### src/rtl/instr_fetch_if.sv
// Fetch-stage bus: memory request/response ports toward boot ROM and
// instruction memory, plus the instruction stream toward decode.
interface instr_fetch_if;
  logic [15:0] mem_addr;
  logic        rom_req;
  logic        rom_ack;
  logic [31:0] rom_data;
  logic        imem_req;
  logic        imem_ack;
  logic [31:0] imem_data;
  logic        instr_valid;
  logic [31:0] instr_data;
  logic [15:0] instr_pc;
  logic        instr_ready;

  modport master (
    output mem_addr, rom_req, imem_req, instr_valid, instr_data, instr_pc,
    input  rom_ack, rom_data, imem_ack, imem_data, instr_ready
  );

  modport slave (
    input  mem_addr, rom_req, imem_req, instr_valid, instr_data, instr_pc,
    output rom_ack, rom_data, imem_ack, imem_data, instr_ready
  );
endinterface

### src/rtl/instr_fetch.sv
// Instruction fetch: one-outstanding requests to boot ROM or imem, a 2-entry
// instruction FIFO toward decode, and branch redirects that drop in-flight data.
module instr_fetch #(
  parameter logic [15:0] RESET_PC = 16'h0000
) (
  input  logic          clk,
  input  logic          rst,
  input  logic          boot_mode,
  input  logic          instr_mem_over,
  input  logic          branch_en,
  input  logic [15:0]   branch_pc,
  instr_fetch_if.master bus
);

  typedef enum logic [1:0] {IDLE, WAIT, DISCARD} state_t;

  state_t      state, state_next;
  logic [15:0] pc, pc_next;
  logic [15:0] addr, addr_next;
  logic        src_rom, src_rom_next;

  logic [31:0] fifo_data [2];
  logic [15:0] fifo_pc   [2];
  logic        rd_ptr, wr_ptr;
  logic [1:0]  count, count_next;

  logic        ack;
  logic [31:0] ack_data;
  logic        push, pop;
  logic        issue_ok, issue;

  // Only the port that was latched at issue time can complete a request.
  assign ack      = (state != IDLE) && (src_rom ? bus.rom_ack : bus.imem_ack);
  assign ack_data = src_rom ? bus.rom_data : bus.imem_data;

  assign pop        = (count != 2'd0) && bus.instr_ready;
  assign push       = (state == WAIT) && ack && !branch_en;
  assign count_next = branch_en ? 2'd0 : (count + {1'b0, push} - {1'b0, pop});
  assign issue_ok   = (count_next < 2'd2) && (boot_mode || !instr_mem_over);

  always_comb begin
    state_next   = state;
    pc_next      = pc;
    addr_next    = addr;
    src_rom_next = src_rom;
    issue        = 1'b0;
    case (state)
      IDLE: begin
        pc_next = branch_en ? branch_pc : pc;
        issue   = issue_ok;
      end
      WAIT: begin
        if (ack) begin
          pc_next = branch_en ? branch_pc : pc + 16'd1;
          issue   = issue_ok;
          if (!issue_ok) state_next = IDLE;
        end else if (branch_en) begin
          pc_next    = branch_pc;
          state_next = DISCARD;
        end
      end
      DISCARD: begin
        pc_next = branch_en ? branch_pc : pc;
        if (ack) begin
          issue = issue_ok;
          if (!issue_ok) state_next = IDLE;
        end
      end
      default: state_next = IDLE;
    endcase
    if (issue) begin
      state_next   = WAIT;
      addr_next    = pc_next;
      src_rom_next = boot_mode;
    end
  end

  always_ff @(posedge clk) begin
    if (rst) begin
      state   <= IDLE;
      pc      <= RESET_PC;
      addr    <= RESET_PC;
      src_rom <= 1'b0;
    end else begin
      state   <= state_next;
      pc      <= pc_next;
      addr    <= addr_next;
      src_rom <= src_rom_next;
    end
  end

  // A redirect empties the FIFO outright; pushes and pops that edge are void.
  always_ff @(posedge clk) begin
    if (rst) begin
      count  <= 2'd0;
      rd_ptr <= 1'b0;
      wr_ptr <= 1'b0;
      for (int i = 0; i < 2; i++) begin
        fifo_data[i] <= 32'd0;
        fifo_pc[i]   <= 16'd0;
      end
    end else if (branch_en) begin
      count  <= 2'd0;
      rd_ptr <= 1'b0;
      wr_ptr <= 1'b0;
    end else begin
      if (push) begin
        fifo_data[wr_ptr] <= ack_data;
        fifo_pc[wr_ptr]   <= pc;
        wr_ptr            <= ~wr_ptr;
      end
      if (pop) rd_ptr <= ~rd_ptr;
      count <= count_next;
    end
  end

  assign bus.rom_req     = (state != IDLE) && src_rom;
  assign bus.imem_req    = (state != IDLE) && !src_rom;
  assign bus.mem_addr    = addr;
  assign bus.instr_valid = (count != 2'd0);
  assign bus.instr_data  = fifo_data[rd_ptr];
  assign bus.instr_pc    = fifo_pc[rd_ptr];

endmodule

### src/flat_wrapper.sv
// flat-port wrapper written by rule: the top's interface ports become plain ports
module instr_fetch_flat 
#(
  parameter logic [15:0] RESET_PC = 16'h0000
)
  (clk, rst, boot_mode, instr_mem_over, branch_en, branch_pc, bus_mem_addr, bus_rom_req, bus_imem_req, bus_instr_valid, bus_instr_data, bus_instr_pc, bus_rom_ack, bus_rom_data, bus_imem_ack, bus_imem_data, bus_instr_ready);
  instr_fetch_if bus_i ();
  input  logic clk;
  input  logic rst;
  input  logic boot_mode;
  input  logic instr_mem_over;
  input  logic branch_en;
  input  logic [15:0] branch_pc;
  output wire logic [$bits(bus_i.mem_addr)-1:0] bus_mem_addr;
  output wire logic [$bits(bus_i.rom_req)-1:0] bus_rom_req;
  output wire logic [$bits(bus_i.imem_req)-1:0] bus_imem_req;
  output wire logic [$bits(bus_i.instr_valid)-1:0] bus_instr_valid;
  output wire logic [$bits(bus_i.instr_data)-1:0] bus_instr_data;
  output wire logic [$bits(bus_i.instr_pc)-1:0] bus_instr_pc;
  input wire logic [$bits(bus_i.rom_ack)-1:0] bus_rom_ack;
  input wire logic [$bits(bus_i.rom_data)-1:0] bus_rom_data;
  input wire logic [$bits(bus_i.imem_ack)-1:0] bus_imem_ack;
  input wire logic [$bits(bus_i.imem_data)-1:0] bus_imem_data;
  input wire logic [$bits(bus_i.instr_ready)-1:0] bus_instr_ready;
  assign bus_mem_addr = bus_i.mem_addr;
  assign bus_rom_req = bus_i.rom_req;
  assign bus_imem_req = bus_i.imem_req;
  assign bus_instr_valid = bus_i.instr_valid;
  assign bus_instr_data = bus_i.instr_data;
  assign bus_instr_pc = bus_i.instr_pc;
  assign bus_i.rom_ack = bus_rom_ack;
  assign bus_i.rom_data = bus_rom_data;
  assign bus_i.imem_ack = bus_imem_ack;
  assign bus_i.imem_data = bus_imem_data;
  assign bus_i.instr_ready = bus_instr_ready;
  instr_fetch #(.RESET_PC(RESET_PC)) u_core (.clk(clk), .rst(rst), .boot_mode(boot_mode), .instr_mem_over(instr_mem_over), .branch_en(branch_en), .branch_pc(branch_pc), .bus(bus_i));
endmodule
### config.mk
export PLATFORM = ihp-sg13g2
export DESIGN_NAME = instr_fetch_flat
export DESIGN_NICKNAME = d
export VERILOG_FILES = /design/src/rtl/instr_fetch_if.sv /design/src/rtl/instr_fetch.sv /design/src/flat_wrapper.sv
export SDC_FILE = /design/constraint.sdc
export NUM_CORES = 1
export LEC_CHECK = 0
export BUFFER_PORTS_ARGS = -buffer_cell sg13g2_buf_2
export CAP_MARGIN = 10
export CORE_ASPECT_RATIO = 0.9
export CORE_MARGIN = 22
export CORE_UTILIZATION = 60
export DETAILED_ROUTE_END_ITERATION = 6
export MAX_ROUTING_LAYER = Metal4
export PLACE_DENSITY_LB_ADDON = 0.08
export RECOVER_POWER = 100
export SYNTH_ARGS = -nofsm -noshare
export SYNTH_HDL_FRONTEND = slang
export SYNTH_SLANG_ARGS = --single-unit
### constraint.sdc
create_clock -name clk -period 4.6 [get_ports clk]
set_clock_uncertainty 0.15 [all_clocks]
set_input_delay 0.23 -clock clk [delete_from_list [all_inputs] [get_ports clk]]
set_output_delay 0.23 -clock clk [all_outputs]
set_load 0.01 [all_outputs]
==> After elaboration in Yosys (flattened, before gate mapping) <==
Memory sizes are Yosys's and may differ from the RTL's. A register that Yosys moved wholly into a read port is not among the register bits.
Index checks and enable logic that the tools add are counted.
{ "totals": {"regBits": 39, "latch_bits": 0, "mem_bits_rw": 96, "rom_bits": 0, "input_bits": 88, "output_inout_bits": 67, "elab_cells": 77, "memories": 2} }
{ "op_classes": {"add_sub_neg": 3, "n_mul": 0, "n_div": 0, "n_lt_le_gt_ge": 1, "eq_ne": 7, "n_shift": 0, "muxes": 31, "bitwise": 3, "n_reduce_logical": 22} }
{ "memory_table": {"columns": ["name", "depth", "width", "read_ports", "rd_ports_with_merged_regs", "write_ports", "line", "text"], "rows": [
  ["u_core.fifo_data", 2, 32, 1, 1, 2, "instr_fetch.sv:22", "logic [31:0] fifo_data [2];"],
  ["u_core.fifo_pc", 2, 16, 1, 1, 2, "instr_fetch.sv:23", "logic [15:0] fifo_pc [2];"]
]} }
{ "op_table": {"columns": ["op", "n"], "rows": [
  ["16-bit 2-to-1 mux", 4],
  ["32-bit 2-to-1 mux", 2],
  ["16-bit case mux with 2 select lines", 1],
  ["32-bit OR reduction", 1],
  ["1-bit 2-to-1 mux", 17],
  ["16-bit by 1-bit adder with 16-bit output (second input constant)", 1],
  ["16-bit OR reduction", 1],
  ["2-bit 2-to-1 mux", 5],
  ["2-bit OR reduction", 4],
  ["1-bit logical AND", 7],
  ["2-bit case mux with 3 select lines", 1],
  ["3-bit AND reduction", 2],
  ["2-bit by 1-bit inequality test with 1-bit output (second input constant)", 2],
  ["4-bit by 2-bit inequality test with 1-bit output (second input constant)", 1],
  ["2-bit nonzero test", 2],
  ["1-bit zero test", 3],
  ["3-bit by 1-bit inequality test with 1-bit output (second input constant)", 1],
  ["3-bit by 2-bit inequality test with 1-bit output (second input constant)", 1],
  ["1-bit inverter", 3],
  ["2-bit by 1-bit adder with 2-bit output", 1],
  ["2-bit by 1-bit equality test with 1-bit output (second input constant)", 1],
  ["2-bit equality test (second input constant)", 1],
  ["2-bit zero test", 1],
  ["2-bit < comparator (second input constant)", 1],
  ["other kinds (3)", 3]
]} }

==> Longest topological paths before layout <==
Gate-level depths: netlist (run 1).
{ "depth": {"ltp_word": 13, "mapped_depth": 10, "ltp_nobuf": 6} }

==> Worst setup path after synthesis (run 1) <==
No wires, ideal clock.
{ "synth_path": {"path_type": "register -> register", "from": "register u_core.pc[1]", "to": "register u_core.addr[15] (netlist: u_core.bus.mem_addr[15])", "setup_time_ns": 0.118, "arrival_ns": 1.204, "required_ns": 4.332, "setup_slack_ns": 3.128, "stages_incl_launch_ff": 10, "path_buffers": 3, "period_less_slack_ns": 1.472, "path_cell_list": "dfrbpq_1 -> buf_8 -> nand3_1 -> buf_4 -> or4_1 -> buf_4 -> nor4_2 -> mux2_1 -> nor3_1 -> mux2_1"} }
{ "synth_between": {"elab_chain_len": 4} }
{ "synth_rtl": {"columns": ["element", "line", "text"], "rows": [
  ["from (decl)", "instr_fetch.sv:18", "logic [15:0] pc, pc_next;"],
  ["from (signal assigned)", "instr_fetch.sv:86", "pc <= pc_next;"],
  ["16-bit by 1-bit adder with 16-bit output", "instr_fetch.sv:54", "pc_next = branch_en ? branch_pc : pc + 16'd1;"],
  ["16-bit 2-to-1 mux", "instr_fetch.sv:54", null],
  ["16-bit 2-to-1 mux", "instr_fetch.sv:53", "if (ack) begin"],
  ["16-bit case mux with 2 select lines", "instr_fetch.sv:47", "case (state)"],
  ["to (signal assigned)", "instr_fetch.sv:87", "addr <= addr_next;"],
  ["to (decl)", "instr_fetch.sv:19", "logic [15:0] addr, addr_next;"]
]} }
Every way passes these cells.
A chain may end at the register's enable or synchronous reset.

==> results of run 1 <==
## registers in the layout, summed over array words and instances, names as in the netlist, named ones only
name                 cells
u_core.fifo_data        64
u_core.fifo_pc          32
u_core.bus.mem_addr     16
u_core.pc               16
u_core.count             2
u_core.state             2
u_core.rd_ptr            1
u_core.src_rom           1
u_core.wr_ptr            1
## cell usage in the layout, fill, tap and decap left out, types with 16 or more instances in the layout
cell and instances:
nor2_1 22, buf_1 130, buf_8 33, buf_16 16, a22oi_1 57, dlygate4sd3_1 41
o21ai_1 69, inv_1 85, buf_2 87, nand3_1 22, a21oi_1 18, dfrbpq_1 136
nand2_1 107, mux2_1 89, tiehi 136
## logic make-up (layout without fill, tap and decap cells)
logic type	Yosys count	count (layout)	share of synthesized area [%]
buffers and inverters	139	392	10.4
multiplexers	89	89	12.4
XOR/XNOR	9	9	0.999
AND/OR/NAND/NOR	204	204	13.3
flip-flops	136	136	51.0
other	1	136	0.0555
AO/OA/AOI/OAI	154	154	11.9
## path summary, 6_finish.rpt
path | from | end | slack (ps)
worst max-delay path | u_core.state[0] | u_core.fifo_data[1][17] | 2200
worst min-delay path | bus_imem_data[29] | u_core.fifo_data[1][29] | 10
worst max register to register | u_core.state[0] | u_core.fifo_data[1][17] | 2200
worst min register to register | u_core.fifo_pc[1][8] | u_core.fifo_pc[1][8] | 140
## where the power goes
group	internal [W]	switching (W)
Clock	0.00104	0.000434
Combinational	0.000104	0.000116
Sequential	0.00165	0.0000204
Total	0.00279	0.000571
## layout make-up
class                   count  area share [%]
repair buffers            258            14.1
multi-input cells         456            29.3
flip-flops and latches    136            39.2
clock inverters             8           0.256
tie cells                 136            5.81
clock buffers              49            8.85
inverters                  77            2.47
## per-layer routing
metal / GRT usage, % / vias to the layer above / share of wire [%]
Metal4: 0.317 / 0 / 4.6
Metal5: - / - / 0
Metal2: 28.9 / 2908 / 55
Metal1: - / 3224 / -
Metal3: 15.5 / 258 / 41
## Yosys cell counts, types with 4 or more instances
| master | n |
|---|---|
| inv_1 | 77 |
| nor2b_1 | 9 |
| buf_4 | 7 |
| xnor2_1 | 9 |
| dfrbpq_1 | 136 |
| nand2_1 | 103 |
| a221oi_1 | 4 |
| buf_8 | 18 |
| a22oi_1 | 57 |
| a21oi_1 | 16 |
| and2_1 | 9 |
| buf_1 | 18 |
| nand2_2 | 6 |
| o21ai_1 | 69 |
| nor3_1 | 7 |
| nand3_1 | 22 |
| mux2_1 | 88 |
| a21o_1 | 5 |
| nor2_1 | 22 |
| buf_2 | 16 |
## metrics by stage
| step | util [%] | hold WS [ps] | area (sq um) | instances |
|---|---|---|---|---|
| after global routing | 80.5 | 0.841 | 17000 | 1120 |
| after floorplan | - | 117 | 14100 | 867 |
| after detailed placement | 70.9 | 137 | 15000 | 1022 |
| after global placement | 70.9 | 129 | 15000 | 1022 |
| after CTS | 81.1 | 0.234 | 17100 | 1115 |
| final | 80.5 | 11.9 | 17000 | 1120 |
## worst register-to-register path: cells and delay by family, from the launching register on
kind            cells  stage delay [ps]
simple gates        4             1010
buf+inv             4              840
flops               1              240
compound gates      1               40
==> results.md, run 1 <==
- Outcome: finished with violations
- Failing checks: max-fanout violations
- TritonRoute pass-1 iters: 4
- Ports: 155
- Synth unique cells: 36
- Mapped Area: 0.0131 sq mm
- Mean routed wirelength per cell: 26.7 microns
- Leading post-synthesis cells by cell area: dfrbpq_1 (51%), mux2_1 (12%), nand2_1 (5.7%), o21ai_1 (4.8%), a22oi_1 (4.7%)
- HPWL after detailed placement: 22200 microns
- Share of the synthesized area in the top cell type: 51.0%
- Clock sinks: 136
- Area leader, netlist: dfrbpq_1
- Fillers: 817
- DRT antenna net count: 0
- Max Root-Sink Buffers: 3
- Crit path arrival time: 2500 ps
- Final worst slack: 2200 ps
- CP Buf/Inv Count: 4
- Fin crit share: 52.1%
- Post-Syn Instances: 732
- Vias in the first global route: 6567
- Min Tclk post-route: 2400 ps
- Ys flop type: dfrbpq_1
- Pwr/cell area: 198 mW/mm^2
- Number of DRC markers in iteration 0: 371
- Taps Inserted: 0
- Hold WC Path Type: in -> reg
- Hold depth: 4
- Final Routed Wirelength: 29900 microns
- Vias: 6390
- Most common cell on crit path: buf_1
- Die width: 200 microns
- Metal3 wire len: 12100 microns
- DR DRC count: 0
- Nets: 1202
- Initial core utilization: 62.0%
- Number of buffers created by CTS: 49
- Global-route wire length before repair: 45400 microns
- Area of the multi-input gates: 0.00497 sq mm
- Total die area: 0.0367 sq mm
- GRT Residual Overflow: 0
- RSZ-0062 raised after global routing: no
- Power Total: 0.00336 W
- Final setup fails: 0
- Gr usage total: 15.0%
- Routability cong.: 0.683
- Slew HR: 76.9%
- # H-tree levels: 5
- Syn avg cell area: 17.9 sq um
- YS warnings: 1
- Core area: 0.0211 sq mm
- Clock slew seen by the registers of the worst setup and hold paths: 30 ps
- F_max: 417 MHz
- IO buf count: 154
- Setup TNS: 0 ps
- Peak VDD IR: 2.73 mV
- Hold-fix buffers, CTS: 36
- Slew Limit Fails: 0
- Worst-Skew Late Latency: 370 ps
- DP Worst Slack: 2510 ps
- Clk root buf: buf_8
- Final Hold Vio Count: 0
- Crit path depth: 9
- CTS tree: built
- CP Launch Type: flip-flop
- DR WL Metal4: 1370 microns
- Pin count of the biggest net entering global routing: 17
- Antenna violations before repair: 0
- Share of layout cells above drive strength 1: 12.8%
- Metal2 Wirelength: 16400 microns
- FF/Latch Area: 0.00666 sq mm
- Max-fanout violation count: 1
- CP Max Fanout: 8
- Rows: 36
- Slew @ Worst Pin: 579 ps
- Cells along the critical path: nor2b_2 > nand2_1 > nor4_1 > buf_1 > buf_1 > buf_1 > buf_1 > nand2_1 > o21ai_1
- Area growth from synthesis to layout: 30.0%
- Leakage: 390 nW
- Post-CTS sizing: 0
- Sequential share of the synthesized area: 51.0%
- CP top delay family: simple AND/OR/NAND/NOR gates
- DIE HEIGHT: 184 microns
- Worst reg2reg path depth: 9
- Antenna diode count: 0
- Vias/cell: 5.71
- Critical Path Max Stage Delay: 500 ps
- Yosys reg bits: 136
- Crit path capture type: flip-flop
- Post-CTS Setup Repair Bufs: 0
- CP Class: reg -> reg
- CP Data Required Time: 4710 ps
- # Max-Cap Violations: 0
- Critical path's slowest cell: nor4_1
Power figures use the tool's default switching activity.
==> run 2: changes to the inputs <==
- CORE_UTILIZATION: 60 -> 51
- clock period: 4.6 -> 2 ns (I/O delays scaled with it)
==> results.md, run 2 (synthesized netlist as in run 1, its figures left out) <==
- Outcome: finished with violations
- Failing checks: max-fanout violations
- Critical path's slowest cell: or4_1
- End of the worst hold path: u_core.pc[3]
- Clock Power Share: 43.3%
- DIE HEIGHT: 196 microns
- Worst reg2reg path depth: 6
- TritonRoute pass-1 iters: 4
- Commonest non-fill, non-tap cell in the layout: buf_1
- CP Launch Type: flip-flop
- Slew HR: 86.3%
- Reg-to-reg endpoint: u_core.bus.mem_addr[15]
- Setup TNS: 0 ps
- Max Root-Sink Buffers: 3
- Die width: 213 microns
- Mean routed wirelength per cell: 24.4 microns
- DRT antenna net count: 0
- Worst r2r src: u_core.pc[2]
- Slew @ Worst Pin: 344 ps
- Clock slew seen by the registers of the worst setup and hold paths: 30 ps
- CP Data Required Time: 2100 ps
- RSZ-0062 raised after global routing: no
- Most common cell on crit path: mux2_1
- Share of layout cells above drive strength 1: 12.9%
- Hold depth: 5
- Rows: 40
- GRT Residual Overflow: 0
- Final Hold Vio Count: 0
- Clk root buf: buf_8
- Pin count of the biggest net entering global routing: 17
- Routability cong.: 0.674
- # Max-Cap Violations: 0
- FF-to-FF setup slack: 140 ps
- Global-route wire length before repair: 45100 microns
- Largest regs: u_core.fifo_data (64), u_core.fifo_pc (32)
- Most flop-heavy register: u_core.fifo_data
- Critical Path Max Stage Delay: 330 ps
- Switching pwr: 0.00131 W
- Gr usage total: 13.0%
- Final setup fails: 0
- Number of buffers created by CTS: 49
- Most frequent cells in the layout: buf_1 (139), dfrbpq_1 (136), tiehi (136)
- Total die area: 0.0417 sq mm
- Seq pwr share: 49.2%
- Slew Limit Fails: 0
- Hold WC Path Type: in -> reg
- Post-CTS Setup Repair Bufs: 0
- Ports: 155
- Crit path arrival time: 1960 ps
- Sw frac: 16.8%
- Comb pwr share: 7.5%
- Cells along the critical path: nand3_1 > or4_1 > nor4_1 > mux2_1 > nor3_1 > mux2_1
- CP Max Fanout: 5
- Number of DRC markers in iteration 0: 297
- Cell-internal power: 0.00648 W
- DR DRC count: 0
- CP Class: reg -> reg
- Hold Path Origin: branch_pc[3]
- Peak VDD IR: 27.6 mV
- Vias in the first global route: 6723
- Number of flip-flops in the largest register: 64
- Worst-Skew Late Latency: 370 ps
- Vias: 6326
- Area growth from synthesis to layout: 36.9%
- Initial core utilization: 51.3%
- Pwr/cell area: 435 mW/mm^2
- Min Tclk post-route: 1860 ps
- CTS tree: built
- # H-tree levels: 5
- Nets: 1263
- F_max: 537 MHz
- Core area: 0.0255 sq mm
- Antenna violations before repair: 0
- Crit path capture type: flip-flop
- HPWL after detailed placement: 21500 microns
- Fin crit share: 93.1%
- IO buf count: 154
- Antenna diode count: 0
- Power Total: 0.00779 W
- Taps Inserted: 0
- Final Routed Wirelength: 28900 microns
- Max-fanout violation count: 1
- Leakage: 602 nW
- Clock sinks: 136
- Vias/cell: 5.36
[run 2: cell types whose count changed in the layout (fill, tap and decap cells not counted), sizes merged]
cell         before  now
buf             266  280
dlygate4sd3      41   88
[run 2: through the flow]
step                cell area, sq um  instances  hold WS, ps  setup WS (ps)  util, %
floorplan                      14100        867          102            528        -
global placement               15100       1036          130            268     59.2
detailed placement             15100       1036          132            245     59.2
CTS                            18100       1181         21.5           20.0     70.9
global route                   17900       1181         33.2           74.8     70.2
finish                         17900       1181         39.5            137     70.2
[run 2: layout make-up]
class | instances | area [sq um]
inverter | 77 | 419
clock inverter | 8 | 43.5
tie | 136 | 987
timing repair buffer | 319 | 3280
multi-input combinational | 456 | 5000
sequential | 136 | 6660
fill | 1211 | 7580
clock buffer | 49 | 1500
[run 2: worst max-delay path by stage]
| stage | startpoint | end | depth (start not counted) |
|---|---|---|---|
| after global placement | u_core.pc[2] | u_core.bus.mem_addr[15] | 6 |
| after global routing | u_core.pc[2] | u_core.bus.mem_addr[15] | 6 |
| after detailed placement | u_core.pc[2] | u_core.bus.mem_addr[15] | 6 |
| after floorplan | u_core.pc[1] | u_core.bus.mem_addr[15] | 9 |
| after CTS | u_core.src_rom | u_core.fifo_data[0][23] | 7 |
| final | u_core.pc[2] | u_core.bus.mem_addr[15] | 6 |
[run 2: worst max-delay path: cells and delay by family (launching register included)]
family        cells  cell delay (ps)
flops             1              250
mux               2              350
simple gates      4              990
[run 2: per-layer routing]
layer   global-route usage (%)  wire length, microns
Metal2                    23.7                 15900
Metal3                    14.7                 12500
Metal4                  0.0741                   501
Metal5                       -                     0
[run 2: power groups by stage]
stage / combinational, W / clock, W / sequential [W]
floorplan: 0.000333 / 0 / 0.00386
global placement: 0.000457 / 0 / 0.00386
detailed placement: 0.000461 / 0 / 0.00386
CTS: 0.000591 / 0.00340 / 0.00384
global route: 0.000637 / 0.00354 / 0.00384
finish: 0.000582 / 0.00337 / 0.00384
[run 2: timing repair]
item / in CTS / in global routing
resized for setup: 0 / 2
setup endpoints to repair: 0 / 14
endpoints found under the hold margin: 101 / 0
hold buffers: 88 / 0
==> run 3: changes to the inputs <==
- CORE_MARGIN: 22 -> 25
==> results.md, run 3 (synthesized netlist as in run 1, its figures left out) <==
- GRT Residual Overflow: 0
- Finished Layout Cells: 1183
- Setup TNS: 0 ps
- Largest regs: u_core.fifo_data (64), u_core.fifo_pc (32)
- Core area: 0.0248 sq mm
- Area growth from synthesis to layout: 36.9%
- IO buf count: 154
- Hold WS: 32.5 ps
- Fin crit share: 91.6%
- Pwr/cell area: 436 mW/mm^2
- RSZ-0062 raised after global routing: no
- Antenna diode count: 0
- Nets: 1265
- Max-fanout violation count: 1
- Slew HR: 82.9%
- Antenna violations before repair: 0
- Max Root-Sink Buffers: 3
- Share of layout cells above drive strength 1: 12.9%
- Rows: 39
- CP Data Required Time: 2100 ps
- HPWL after detailed placement: 21600 microns
- CTS tree: built
- Most frequent cells in the layout: buf_1 (145), dfrbpq_1 (136), tiehi (136)
- Outcome: finished with violations
- Vias/cell: 5.34
- DIE HEIGHT: 202 microns
- Final worst slack: 168 ps
- Vias: 6317
- Pin count of the biggest net entering global routing: 17
- Final Hold Vio Count: 0
- Worst-Skew Late Latency: 370 ps
- Vias in the first global route: 6629
- Final Routed Wirelength: 29300 microns
- Number of flip-flops in the largest register: 64
- Slew Limit Fails: 0
- Fillers: 1152
- CP Launch Type: flip-flop
- Min Tclk post-route: 1830 ps
- Final setup fails: 0
- DR DRC count: 0
- Ports: 155
- DRT antenna net count: 0
- Crit path capture type: flip-flop
- Mean routed wirelength per cell: 24.8 microns
- Number of buffers created by CTS: 49
- Clock slew seen by the registers of the worst setup and hold paths: 30 ps
- Failing checks: max-fanout violations
- Clock sinks: 136
- F_max: 546 MHz
- Initial core utilization: 52.8%
- Peak VDD IR: 8.17 mV
- Gr usage total: 12.2%
- Slew @ Worst Pin: 429 ps
- Global-route wire length before repair: 45000 microns
- Placed insts: 1041
- Post-CTS Setup Repair Bufs: 0
- Crit path arrival time: 1930 ps
- TritonRoute pass-1 iters: 4
- CP Class: reg -> reg
- Hold WC Path Type: in -> reg
- # H-tree levels: 5
- Total die area: 0.0442 sq mm
- Most flop-heavy register: u_core.fifo_data
- Leakage: 556 nW
- Number of DRC markers in iteration 0: 345
- DP Worst Slack: 305 ps
- Commonest non-fill, non-tap cell in the layout: buf_1
- Routability cong.: 0.681
- # Max-Cap Violations: 0
- Die width: 219 microns
- CP Max Fanout: 8
- Taps Inserted: 0
- Clk root buf: buf_8
-- run 3: worst max-delay path, stage by stage (launching register included) --
cell and delay (ps):
dfrbpq_1 220, buf_2 190, buf_2 150, buf_1 230, mux2_1 220, dlygate4sd3_1 410
a22oi_1 90, inv_1 40
-- run 3: metal layers --
layer	wire, microns	up-vias	GRT usage (%)	part of all wire, %
Metal1	-	3363	-	-
Metal2	15700	2827	22.0	54
Metal4	903	0	0.137	3.1
Metal5	0	-	-	0
Metal3	12700	127	13.9	43
-- run 3: final cells by class --
class	instances	area, sq um	share of cell area [%]
repair buffers	321	3270	18.3
tie cells	136	987	5.52
clock inverters	8	43.5	0.243
flip-flops and latches	136	6660	37.2
inverters	77	419	2.34
multi-input cells	456	5010	28.0
clock buffers	49	1500	8.41
-- run 3: power by group --
part | internal (W) | switching (W) | total [W]
clock network | 0.00238 | 0.00100 | 0.00338
registers | 0.00380 | 0.0000418 | 0.00384
logic | 0.000308 | 0.000275 | 0.000584
-- run 3: final timing paths --
| kind | slack, ps | endpoint | startpoint | depth (start not counted) |
|---|---|---|---|---|
| worst max-delay path | 170 | u_core.fifo_data[0][16] | u_core.src_rom | 7 |
| worst min-delay path | 30 | u_core.pc[3] | branch_pc[3] | 5 |
| worst max register to register | 170 | u_core.fifo_data[0][16] | u_core.src_rom | 7 |
| worst min register to register | 140 | u_core.fifo_data[1][23] | u_core.fifo_data[1][23] | 2 |
-- run 3: timing repair --
item | 4_1_cts | 5_1_grt
hold buffers | 85 | 0
endpoints found under the setup margin | 0 | 17
hold endpoints to repair | 98 | 0
gates resized for setup | 0 | 2
-- run 3: metrics by stage --
stage	cell area, sq um	power [W]	util [%]
finish	17900	0.00780	72.3
detailed placement	15100	0.00433	61.1
floorplan	14100	0.00419	-
global route	17900	0.00804	72.3
CTS	18100	0.00784	73.0
global placement	15100	0.00432	61.1
